[config.mk]
export PLATFORM = ihp-sg13g2
export DESIGN_NAME = tzd_et_ctrl
export DESIGN_NICKNAME = d
export VERILOG_FILES = /design/src/rtl/tzd_et_ctrl.sv
export SDC_FILE = /design/constraint.sdc
export NUM_CORES = 1
export LEC_CHECK = 0
export ABC_AREA = 1
export BUFFER_PORTS_ARGS = -buffer_cell sg13g2_buf_2
export CORE_MARGIN = 20
export CORE_UTILIZATION = 29
export CTS_CLUSTER_DIAMETER = 120
export CTS_CLUSTER_SIZE = 6
export DETAILED_ROUTE_END_ITERATION = 6
export HOLD_SLACK_MARGIN = 0.05
export PLACE_DENSITY = 0.49
export SLEW_MARGIN = 10
export SYNTH_ARGS = -nofsm -noshare
export SYNTH_HDL_FRONTEND = slang
export SYNTH_SLANG_ARGS = --single-unit
[constraint.sdc]
create_clock -name clk -period 1.4 [get_ports clk]
set_input_delay 0.21 -clock clk [delete_from_list [all_inputs] [get_ports clk]]
set_output_delay 0.21 -clock clk [all_outputs]
set_load 0.02 [all_outputs]
[src/rtl/tzd_et_ctrl.sv]
`default_nettype none
// ============================================================================
// Module   : tzd_et_ctrl
// Brief    : Multi-channel early-termination controller. Captures NCH operands,
//            finds their common trailing-zero count and streams 2^(WIDTH-tz)
//            sample indices with valid/ready backpressure.
//            Optional macro TZD_ET_STATIC_TRUNC_EN adds a static truncation
//            input (trunc) whose set bits are discarded from the operands.
// Revision : 1.0 - initial release
// ============================================================================
module tzd_et_ctrl #(
   parameter int WIDTH = 8,
   parameter int NCH   = 2,
   localparam int TZW  = $clog2(WIDTH + 1)
) (
   input  logic                 clk,
   input  logic                 rst_n,
   input  logic                 in_valid,
   output logic                 in_ready,
   input  logic [NCH*WIDTH-1:0] bx,
`ifdef TZD_ET_STATIC_TRUNC_EN
   input  logic [WIDTH-1:0]     trunc,
`endif
   output logic                 out_valid,
   input  logic                 out_ready,
   output logic [WIDTH-1:0]     out_idx,
   output logic                 out_last,
   output logic [TZW-1:0]       tz,
   output logic [WIDTH-1:0]     mask
);

   localparam logic [WIDTH:0]   c_one   = {{WIDTH{1'b0}}, 1'b1};
   localparam logic [TZW-1:0]   c_width = TZW'(WIDTH);

   typedef enum logic [0:0] {
      S_IDLE = 1'b0,
      S_RUN  = 1'b1
   } state_t;

   state_t           r_state, w_state_nxt;
   logic [WIDTH-1:0] r_cnt, w_cnt_nxt;
   logic [WIDTH-1:0] r_mask, w_mask_nxt;
   logic [TZW-1:0]   r_tz, w_tz_nxt;

   logic [WIDTH-1:0] w_orv;
   logic [WIDTH-1:0] w_mask_calc;
   logic [TZW-1:0]   w_tz_calc;
   logic [TZW-1:0]   w_shamt;
   logic [WIDTH:0]   w_len_m1;
   logic             w_last;

   // Combined operand, optionally with the statically truncated LSBs removed
   always_comb begin
      w_orv = '0;
      for (int c = 0; c < NCH; c++) begin
         w_orv = w_orv | bx[c*WIDTH +: WIDTH];
      end
`ifdef TZD_ET_STATIC_TRUNC_EN
      w_orv = w_orv & ~trunc;
`endif
   end

   // Thermometer mask of trailing zeros and its popcount
   always_comb begin
      logic m;
      m           = 1'b1;
      w_mask_calc = '0;
      w_tz_calc   = '0;
      for (int i = 0; i < WIDTH; i++) begin
         m              = m & ~w_orv[i];
         w_mask_calc[i] = m;
         w_tz_calc      = w_tz_calc + TZW'(m);
      end
   end

   // L-1 in WIDTH+1 bits so that L = 2^WIDTH needs no special case
   assign w_shamt  = c_width - r_tz;
   assign w_len_m1 = (c_one << w_shamt) - c_one;
   assign w_last   = (r_state == S_RUN) && ({1'b0, r_cnt} == w_len_m1);

   always_comb begin
      w_state_nxt = r_state;
      w_cnt_nxt   = r_cnt;
      w_tz_nxt    = r_tz;
      w_mask_nxt  = r_mask;
      case (r_state)
         S_IDLE: begin
            if (in_valid) begin
               w_state_nxt = S_RUN;
               w_cnt_nxt   = '0;
               w_tz_nxt    = w_tz_calc;
               w_mask_nxt  = w_mask_calc;
            end
         end
         S_RUN: begin
            if (out_ready) begin
               if (w_last) begin
                  w_state_nxt = S_IDLE;
                  w_cnt_nxt   = '0;
               end else begin
                  w_cnt_nxt   = r_cnt + 1'b1;
               end
            end
         end
         default: w_state_nxt = S_IDLE;
      endcase
   end

   always_ff @(posedge clk or negedge rst_n) begin
      if (!rst_n) begin
         r_state <= S_IDLE;
         r_cnt   <= '0;
         r_tz    <= '0;
         r_mask  <= '0;
      end else begin
         r_state <= w_state_nxt;
         r_cnt   <= w_cnt_nxt;
         r_tz    <= w_tz_nxt;
         r_mask  <= w_mask_nxt;
      end
   end

   assign in_ready  = (r_state == S_IDLE);
   assign out_valid = (r_state == S_RUN);
   assign out_idx   = r_cnt;
   assign out_last  = w_last;
   assign tz        = r_tz;
   assign mask      = r_mask;

endmodule
`default_nettype wire

Yosys cells after proc, flatten, opt, wreduce, memory -nomap -nowiden
Index checks and enable logic that the tools add are counted.

cells by class
  add/sub/neg operators = 10
  equal/unequal tests = 3
  shift operators = 1
  mux-type cells = 8
  bitwise logic cells = 17
  reductions and logical operators = 3

operator list
  operator                                                            count
  8-bit two-way mux                                                   3
  4-bit by 1-bit adder with 4-bit output                              4
  8-bit case mux with 2 select lines                                  1
  8-bit by 9-bit equality test with 1-bit output                      1
  1-bit inverter                                                      9
  1-bit by 4-bit left shift with 9-bit output, first input constant   1
  9-bit by 1-bit subtractor with 9-bit output, second input constant  1
  8-bit by 1-bit adder with 8-bit output, second input constant       1
  8-bit OR                                                            1
  1-bit AND                                                           7
  3-bit by 1-bit adder with 4-bit output                              1
  2-bit != test, second input constant                                2
  2-bit AND reduction                                                 2
  4-bit subtractor, first input constant                              1
  2-bit by 1-bit adder with 3-bit output                              1
  1-bit two-way mux                                                   3
  1-bit by 1-bit adder with 2-bit output                              1
  1-bit case mux with 2 select lines                                  1
  1-bit logical AND                                                   1

word-level totals
  register bits after elaboration = 21
  bits of input ports = 20
  output and inout port bits = 23
  logic and storage cells = 46

Longest topological paths before layout
Gate-level depths: netlist (run 1).

  depth after elaboration = 10
  gate-level depth with buffers = 12
  depth with buffers taken out = 12

Worst setup path before layout (run 1)
Ideal clock, no wire load.

  path type = reg2out
  start point = register r_tz[1], in the netlist tz[1]
  end point = output port out_last
  data arrival time = 1.073 ns
  required time = 1.190 ns
  path slack = 0.117 ns
  cell stages (with the launch flop) = 9
  buffers on the path = 0
  cells stage by stage = dfrbpq_1 > nor2_2 > nand2_1 > nand2b_2 > nand2_2 > o21ai_1 > xnor2_1 > nand3_1 > nor3_1

on the way
  longest elaborated chain between the ends = 5

ends and longest elaborated chain
  item                                            RTL line  source
  from (decl)                                     43        logic [TZW-1:0] r_tz, w_tz_nxt;
  from (signal assigned)                          118       r_tz <= w_tz_nxt;
  4-bit subtractor                                77        assign w_shamt = c_width - r_tz;
  1-bit by 4-bit left shift with 9-bit output     78        assign w_len_m1 = (c_one << w_shamt) - c_one;
  9-bit by 1-bit subtractor with 9-bit output     78
  8-bit by 9-bit equality test with 1-bit output  79        assign w_last = (r_state == S_RUN) && ({1'b0, r_cnt} == w_len_m1);
  1-bit logical AND                               79
  to (decl)                                       27        output logic out_last,

Every way passes these cells.

Final worst setup path (run 1)
Same ends and word-level chain as after synthesis.

==> results of run 1 <==
## worst max-delay path: stages (launching register included)
cell and delay (ns):
dfrbpq_2 0.20, nor2_2 0.11, nand3_1 0.13, buf_1 0.10, nand2b_1 0.07, nand2_1 0.04
nand3_1 0.08, nor2_2 0.07, nand2b_1 0.09, nor3_2 0.07, buf_2 0.11
## report_power, final
part           internal, uW  switching, uW
combinational           379            511
clock                   131            130
sequential              994           97.0
total                  1500            739
## synthesized netlist by cell type
cell / count / area share
nand2_2: 8 / 0.039
a21oi_1: 10 / 0.040
o21ai_1: 14 / 0.056
nand2b_1: 8 / 0.032
buf_4: 2 / 0.013
nor2_1: 16 / 0.051
a22oi_1: 1 / 0.0048
inv_1: 17 / 0.041
nand2b_2: 1 / 0.0064
buf_1: 1 / 0.0032
nor2b_1: 1 / 0.0040
nor2b_2: 2 / 0.011
inv_2: 2 / 0.0064
nand3_1: 15 / 0.060
xnor2_1: 8 / 0.051
dfrbpq_1: 20 / 0.43
nand2_1: 29 / 0.093
nand4_1: 1 / 0.0048
nor3_1: 4 / 0.016
nor2_2: 6 / 0.029
or2_1: 1 / 0.0040
## sequential cells by signal (all words and copies together), names as in the netlist
register and cells:
out_idx 8, tz 3, mask 8, out_valid 1
## routing by layer
metal / GRT usage / part of all wire
Metal3: 0.0794 / 0.49
Metal5: 0 / 0
Metal2: 0.0956 / 0.51
Metal4: 0 / 0.0040
## layout make-up
type,instances,area share
multi-input cells,125,0.403
flip-flops and latches,20,0.345
repair buffers,64,0.190
inverters,19,0.0375
clock buffers,5,0.0254
## stage by stage
step	instance area [sq um]	instances	TNS [ns]	hold slack, ns	setup slack [ns]
floorplan	2260	167	0	0.307	0.117
global placement	2680	216	0	0.282	0.0783
detailed placement	2680	216	0	0.284	0.0724
CTS	2840	231	-0.0542	0.229	-0.0542
global route	2850	233	-0.181	0.239	-0.173
finish	2850	233	-0.0692	0.231	-0.0692
## logic make-up (layout without fill, tap and decap cells)
logic type      count (synthesis)  count (layout)  share of synthesized area
compound gates                 25              25                      0.101
xor+xnor                        8               8                     0.0514
buf+inv                        22              88                     0.0634
flops                          20              20                      0.433
simple gates                   92              92                      0.351
## worst max path at each step
stage / to / cells after the start / start
finish: out_last / 10 / tz[1]
global route: out_last / 10 / tz[1]
CTS: out_last / 8 / tz[0]
global placement: out_last / 9 / tz[1]
floorplan: out_last / 8 / tz[1]
detailed placement: out_last / 9 / tz[1]
## what timing repair did
item | CTS | global route
gates resized for setup | 4 | 0
setup buffers | 10 | 2
pin swaps | 6 | 6
setup endpoints to repair | 1 | 9
==> impl_results.md, run 1 <==
- CTS buffer count: 5
- Failing checks: setup timing
- Synth warn: 1
- Fin crit period: 1.47 ns
- Total power: ~2200 uW
- MaxCap Viol Count: 0
- Gr usage total: 0.0434
- Tcrit/Tclk final: 1.05
- Max clock buf depth: 2
- Metal4 wire length: 20 um
- Critical Path Sink Type: output pin
- Fillcell total: approximately 480
- Worst-margin pin slew: 0.222 ns
- Pins over their fanout limit: 0
- Port Buffers: 42
- Final #Nets: between 200 and 300
- #FFs+latches synth: 20
- Slew margin rel.: 0.911
- Reg area: about 1000 sq um
- Total global routing overflow: 0
- Worst skew pair latency: about 0.19 ns
- PwrDens: between 700 and 800 nW/um^2
- First-pass GRT wire length: between 7000 and 8000 um
- H-tree levels: 2
- FP Rows: 22
- Final WL: roughly 5000 um
- Avg Cell Area, Syn: ~14 sq um
- Post-Syn Nets: 187
- Final Skew: between 0.004 and 0.005 ns
- Reg2Reg Depth: 11
- Unrepaired setup endpoints after global routing: yes
- TritonCTS Sinks: 20
- WP data arrival: about 1.3 ns
- Drt first pass iters: 4
- Status: complete, but fails checks
- # IOs: between 40 and 50
- Hold Path Sink: mask[5]
- Initial antenna violation count: 0
- Final ANT Viol Nets: 0
- Maximum clock frequency: 681 MHz
- Final Max Slew Viols: 0
- Detailed Place HPWL: 4120 um
- CP Class: reg -> out
- Die area: between 15000 and 20000 sq um
- Worst hold path startpoint: bx[13]
- Sequential share of the synthesized area: 0.433
- Gate Count Post-Synth: about 170
- Mapped Area: 2260 sq um
- Tapcell Cnt: 0
- DIE HEIGHT: around 130 um
- Root Driver: buf_4
- Netlist cell types: 21
- Vias in the first global route: between 1000 and 1500
- Clk slew on worst S/H paths: around 0.040 ns
- RR Startpoint: tz[1]
- Share of layout cells above drive strength 1: 0.300
- CP Launch Type: flop
- Metal3 WL: 2460 um
- Commonest non-fill, non-tap cell in the layout: buf_2
- Wire length per cell: around 22 um
- Reg-to-reg endpoint: out_idx[2]
- Hold path depth: 4
- Multi-input logic area: approximately 1100 sq um
- Starting Density: 0.309
- Commonest non-fill, non-tap cells in the layout: buf_2, nand2_1, buf_1
- CTS tree: done
- Routability cong.: 0.520
- Required time of the critical path: 1.19 ns
- Final worst setup slack: -0.0692 ns
- Cts-stage hold buffer count: 0
- VDD IR-drop max: between 7 and 8 mV
- Via/cell ratio: roughly 5.2
- Count of final setup violators: 1
- Pin count of the biggest net entering global routing: 9
- Metal2 wire length: around 2500 um
- LEAKAGE: approximately 0.29 uW
- Utilization after layout: 0.390
- DRC: 0
- Iteration-0 DRC Markers: 25
- Diode count: 0
- Final Hold Fails: 0
- Crit path max fanout: 4
- Die Wd: 128 um
- Std-Cell Core Area: ~7300 sq um
- Hold Crit Class: in -> reg
- Reg2Reg Setup Slack: between 0.1 and 0.15 ns
- Via count: around 1200
- P&R area growth vs syn: 26.2%
Power figures use the tool's default switching activity.
==> run 2, diff against run 1 <==
--- a/config.mk
+++ b/config.mk
@@ -7,13 +7,15 @@
 export LEC_CHECK = 0
 export ABC_AREA = 1
 export BUFFER_PORTS_ARGS = -buffer_cell sg13g2_buf_2
+export CELL_PAD_IN_SITES_DETAIL_PLACEMENT = 2
+export CELL_PAD_IN_SITES_GLOBAL_PLACEMENT = 2
 export CORE_MARGIN = 20
 export CORE_UTILIZATION = 29
 export CTS_CLUSTER_DIAMETER = 120
 export CTS_CLUSTER_SIZE = 6
 export DETAILED_ROUTE_END_ITERATION = 6
 export HOLD_SLACK_MARGIN = 0.05
-export PLACE_DENSITY = 0.49
+export PLACE_DENSITY_LB_ADDON = 0.1
 export SLEW_MARGIN = 10
 export SYNTH_ARGS = -nofsm -noshare
 export SYNTH_HDL_FRONTEND = slang
==> run 2 against run 1 <==
Against the previous run:
- the run still ends with setup timing unresolved
- flip-flop and latch count did not move
- clock skew hardly changed
- global-route usage increased by 1.3 points
- die area did not move
- maximum frequency is 4.2% lower
- non-clock buffer count up 1
- critical path type unchanged
- largest power group unchanged
==> impl_results.md, run 2 (synthesis results as in run 1) <==
- Tapcell Cnt: 0 (unchanged)
- Metal2 wire length: 3640 um (+43%)
- Vias in the first global route: 1449 (+7.3%)
- Worst-margin pin slew: 0.214 ns (-0.00816 ns)
- Commonest non-fill, non-tap cells in the layout: buf_2, nand2_1, buf_1
- Critical Path Sink Type: output pin
- # IOs: 43 (unchanged)
- Unrepaired setup endpoints after global routing: yes
- Switching power total: 851 uW (+15%)
- Wire length per cell: 27.0 um (+25%)
- TritonCTS Sinks: 20 (unchanged)
- Root Driver: buf_4
- Routability cong.: 0.511 (-1.8%)
- LEAKAGE: 0.278 uW (-4.4%)
- Commonest non-fill, non-tap cell in the layout: buf_2
- Status: complete, but fails checks
- DRC: 0 (unchanged)
- Port Buffers: 42 (unchanged)
- Final WL: 6310 um (+26%)
- CTS tree: done
- First-pass GRT wire length: 10000 um (+29%)
- Final #Nets: 256 (+0.39%)
- Die area: 16500 sq um (unchanged)
- Die Wd: 128 um (unchanged)
- Placed cells: 218 (+0.93%)
- Post-place setup slack: 0.00264 ns (-0.0698 ns)
- Pin count of the biggest net entering global routing: 9 (unchanged)
- Starting Density: 0.309 (unchanged)
- P&R area growth vs syn: 30.2%
- Tcrit/Tclk final: 1.10 (+0.0458)
- Maximum clock frequency: 652 MHz (-4.2%)
- WHS: 0.248 ns (+0.0172 ns)
- Drt first pass iters: 4 (unchanged)
- Pins over their fanout limit: 0 (unchanged)
- FP Rows: 22 (unchanged)
- H-tree levels: 2 (unchanged)
- WP data arrival: 1.32 ns (+0.06 ns)
- Worst skew pair latency: 0.19 ns (about the same)
- Switching share of power: 0.356 (+0.0271)
- Metal3 WL: 2660 um (+7.9%)
- Clk slew on worst S/H paths: 0.04 ns (about the same)
- Detailed Place HPWL: 5100 um (+24%)
- CP Launch Type: flop
- Required time of the critical path: 1.19 ns (about the same)
- Count of final setup violators: 9 (+8)
- Metal4 wire length: 16 um (-20%)
- Iteration-0 DRC Markers: 52 (+110%)
- Final Skew: 0.00497 ns (-0.00000841 ns)
- Slew margin rel.: 0.915 (+0.00326)
- Part of the power in combinational logic: 0.429 (+0.032)
- MaxCap Viol Count: 0 (unchanged)
- Final worst setup slack: -0.133 ns (-0.0641 ns)
- Total global routing overflow: 0 (unchanged)
- Seq pwr share: 0.460 (-0.026)
- Fin crit period: 1.53 ns (+0.0641 ns)
- Hold Crit Class: in -> reg
- Final Max Slew Viols: 0 (unchanged)
- Clk pwr share: 0.110 (-0.007)
- Initial antenna violation count: 0 (unchanged)
- VDD IR-drop max: 4.29 mV (-44%)
- Failing checks: setup timing
- Final Hold Fails: 0 (unchanged)
- PwrDens: 811 nW/um^2 (+3.2%)
- Cell Count, Final, Fillers Out: 234 (+0.43%)
- Gr usage total: 0.0566 (+0.0133)
- Std-Cell Core Area: 7300 sq um (unchanged)
- Share of layout cells above drive strength 1: 0.385 (+0.0842)
- CTS buffer count: 5 (unchanged)
- Diode count: 0 (unchanged)
- Final ANT Viol Nets: 0 (unchanged)
- Via/cell ratio: 5.38 (+3.1%)
- DIE HEIGHT: 128 um (unchanged)
- CP Class: reg -> out
- Via count: 1259 (+3.5%)
- Max clock buf depth: 2 (unchanged)
- Crit path max fanout: 6 (+2)
- Internal: 1540 uW (+2.2%)
==> run 2: changes by cell type in the layout (fill, tap and decap cells not counted), moves of 7 or more <==
cell,delta
a21oi_1,-7
a21oi_2,+7
nand2_1,-7
nand2_2,+7
==> run 2: path summary, 6_finish.rpt <==
| kind | start | to | slack, ns | depth (start not counted) |
|---|---|---|---|---|
| max | tz[1] | out_last | -0.13 | 9 |
| min | bx[8] | mask[1] | 0.25 | 4 |
| max reg2reg | tz[1] | out_idx[6] | -0.06 | 13 |
| min reg2reg | mask[5] | mask[5] | 0.30 | 2 |
| max in group asynchronous | rst_n | out_idx[4] | 0.85 | 2 |
| min in group asynchronous | rst_n | mask[1] | 0.27 | 1 |
==> run 2: power by group through the flow <==
stage	Clock [uW]	Combinational (uW)	Sequential (uW)
3_5_place_dp	0	896	1110
5_1_grt	292	1140	1120
3_3_place_gp	0	863	1100
6_report	264	1030	1100
2_1_floorplan	0	463	1190
4_1_cts	272	983	1100
==> run 2: worst max-delay path: stages, from the launching register on <==
cell and delay [ns]:
dfrbpq_2 0.19, nor2_2 0.12, nand3_1 0.11, buf_2 0.11
nand2_2 0.06, o21ai_1 0.09, xnor2_1 0.12, nand3_1 0.12
nor3_2 0.11, buf_2 0.12
==> run 2: layer usage <==
layer,GRT usage,vias up,part of all wire
Metal5,0,-,0
Metal1,-,686,-
Metal4,0,0,0.0025
Metal2,0.146,570,0.58
Metal3,0.0876,3,0.42
==> run 2: what timing repair did <==
action / CTS / global route
pin swaps: 6 / 6
gates resized for setup: 13 / 11
setup buffers: 8 / 3
hold buffers: 0 / 0
endpoints found under the setup margin: 1 / 10
==> run 2: cell type report <==
cell class,instances,area (sq um)
Fill cell,529,4360
Multi-Input combinational cell,125,1220
Sequential cell,20,985
Timing Repair Buffer,65,552
Inverter,19,111
Clock buffer,5,72.6
==> run 2: per-stage QoR <==
step	utilization	setup TNS [ns]	power, uW	area [sq um]
final	0.403	-0.559	2390	2940
after global routing	0.403	-1.70	2550	2940
after CTS	0.393	-0.123	2350	2870
after detailed placement	0.369	0	2000	2690
after global placement	0.369	0	1960	2690
after floorplan	-	0	1650	2260
==> run 3, diff against run 2 <==
--- a/config.mk
+++ b/config.mk
@@ -9,6 +9,7 @@
 export BUFFER_PORTS_ARGS = -buffer_cell sg13g2_buf_2
 export CELL_PAD_IN_SITES_DETAIL_PLACEMENT = 2
 export CELL_PAD_IN_SITES_GLOBAL_PLACEMENT = 2
+export CORE_ASPECT_RATIO = 0.8
 export CORE_MARGIN = 20
 export CORE_UTILIZATION = 29
 export CTS_CLUSTER_DIAMETER = 120
==> run 3 against run 2 <==
Against the previous run:
- the run still ends with setup timing unresolved
- clock skew shrank 0.0031 ns
- register-to-register slack lost 0.03 ns
- maximum frequency grew 2.6%
- largest cell class unchanged
==> impl_results.md, run 3 (synthesis results as in run 1) <==
- Status: complete, but fails checks
- Failing checks: setup timing
- Port Buffers: 42 (unchanged)
- PwrDens: 807 nW/um^2 (-0.54%)
- Total global routing overflow: 0 (unchanged)
- Metal2 wire length: 3410 um (-6.3%)
- Via/cell ratio: 5.29 (-1.8%)
- CP Class: reg -> out
- P&R area growth vs syn: 28.0%
- Vias in the first global route: 1446 (-0.21%)
- Metal4 wire length: 16 um (unchanged)
- DRC: 0 (unchanged)
- Final worst setup slack: -0.0947 ns (+0.0386 ns)
- Post-place setup slack: 0.0189 ns (+0.0162 ns)
- TritonCTS Sinks: 20 (unchanged)
- Metal3 WL: 2730 um (+2.7%)
- Std-Cell Core Area: 7440 sq um (+1.8%)
- Iteration-0 DRC Markers: 39 (-25%)
- H-tree levels: 2 (unchanged)
- Final Cell Area: 2890 sq um (-1.7%)
- WP data arrival: 1.28 ns (-0.04 ns)
- Worst hold path startpoint: bx[8]
- Final WL: 6170 um (-2.2%)
- Fillcell total: 550 (+4.0%)
- CTS tree: done
- Tapcell Cnt: 0 (unchanged)
- Hold Path Sink: mask[1]
- Maximum clock frequency: 669 MHz (+2.6%)
- Final Hold Fails: 0 (unchanged)
- Unrepaired setup endpoints after global routing: yes
- RR Startpoint: tz[1]
- Share of layout cells above drive strength 1: 0.332 (-0.0527)
- # IOs: 43 (unchanged)
- Hold Crit Class: in -> reg
- Drt first pass iters: 4 (unchanged)
- Pins over their fanout limit: 0 (unchanged)
- CTS buffer count: 5 (unchanged)
- First-pass GRT wire length: 9700 um (-3.2%)
- Detailed Place HPWL: 5080 um (-0.46%)
- Commonest non-fill, non-tap cells in the layout: buf_2, nand2_1, buf_1
- DIE HEIGHT: 119 um (-7.3%)
- Final Skew: 0.00189 ns (-0.00308 ns)
- Root Driver: buf_4
- Critical Path Sink Type: output pin
- Fin crit period: 1.49 ns (-0.0386 ns)
- Count of final setup violators: 9 (unchanged)
- Diode count: 0 (unchanged)
- Max clock buf depth: 2 (unchanged)
- Reg-to-reg endpoint: out_valid
- CP Launch Type: flop
- Via count: 1242 (-1.4%)
- FP Rows: 20 (-9.1%)
- Worst skew pair latency: 0.19 ns (about the same)
- Slew margin rel.: 0.910 (-0.00443)
- Hold path depth: 4 (unchanged)
- Worst-margin pin slew: 0.225 ns (+0.0111 ns)
- Crit path max fanout: 4 (-2)
- Commonest non-fill, non-tap cell in the layout: buf_2
- Starting Density: 0.304 (-0.00559)
- LEAKAGE: 0.286 uW (+3.0%)
- Final Max Slew Viols: 0 (unchanged)
- Tcrit/Tclk final: 1.07 (-0.0276)
- Pin count of the biggest net entering global routing: 9 (unchanged)
- VDD IR-drop max: 4.34 mV (+1.2%)
- Total power: 2340 uW (-2.2%)
- Gr usage total: 0.0531 (-0.00348)
- WHS: 0.252 ns (+0.00358 ns)
- Die area: 16500 sq um (+0.26%)
- MaxCap Viol Count: 0 (unchanged)
- Wire length per cell: 26.3 um (-2.6%)
- Routability cong.: 0.501 (-2.0%)
- Die Wd: 139 um (+8.1%)
- Initial antenna violation count: 0 (unchanged)
- Required time of the critical path: 1.19 ns (about the same)
- Final #Nets: 257 (+0.39%)
- Reg2Reg Setup Slack: -0.09 ns (-0.03 ns)
- Placement Cell Area: 2680 sq um (-0.54%)
- Final ANT Viol Nets: 0 (unchanged)
- Reg2Reg Depth: 13 (unchanged)
- Clk slew on worst S/H paths: 0.04 ns (about the same)
- Utilization after layout: 0.389 (-0.0139)
run 3: changes by cell type in the layout (fill, tap and decap cells not counted), moves of 4 or more:
| cell | change |
|---|---|
| a21oi_2 | -6 |
| nand2_2 | -4 |
| nand2_1 | +4 |
| a21oi_1 | +6 |
run 3: critical path, stage by stage (launching register included):
cell and delay [ns]:
dfrbpq_2 0.21, buf_1 0.09, xnor2_1 0.13, nor2b_2 0.16, nand2_1 0.06, nand2_1 0.05, nand2_2 0.05, nor2_2 0.08
nand2b_1 0.08, nor3_2 0.07, buf_2 0.11
run 3: cell type report:
type                       count  area [sq um]  share of cell area
sequential                    20           983               0.340
inverter                      19           107              0.0370
timing repair buffer          66           559               0.193
multi-input combinational    125          1170               0.405
clock buffer                   5          72.6              0.0251
run 3: worst max path at each step:
stage,endpoint,from,slack (ns),depth (start not counted)
after floorplan,out_last,tz[1],0.12,8
after detailed placement,out_last,tz[1],0.02,9
after global routing,out_last,tz[1],-0.22,8
final,out_last,tz[1],-0.09,10
after CTS,out_last,tz[1],-0.09,9
after global placement,out_last,tz[1],0.04,9
run 3: metrics by stage:
step,setup TNS [ns],cells
after floorplan,0,167
after global placement,0,216
final,-0.735,235
after detailed placement,0,216
after CTS,-0.226,232
after global routing,-1.89,235
run 3: routing by layer:
metal	part of all wire	track usage
Metal2	0.55	0.135
Metal3	0.44	0.0845
Metal4	0.0026	0
Metal5	0.0023	0
run 3: report_power, final:
part / total [uW] / switching, uW / internal [uW]
sequential: 1100 / 102 / 994
combinational: 989 / 586 / 403
clock: 250 / 119 / 131
total: 2340 / 807 / 1530
run 3: repair_timing:
item	4_1_cts	5_1_grt
hold buffers	0	0
endpoints found under the setup margin	1	10
setup buffers	11	3
gates resized for setup	5	7
pin swaps	7	8
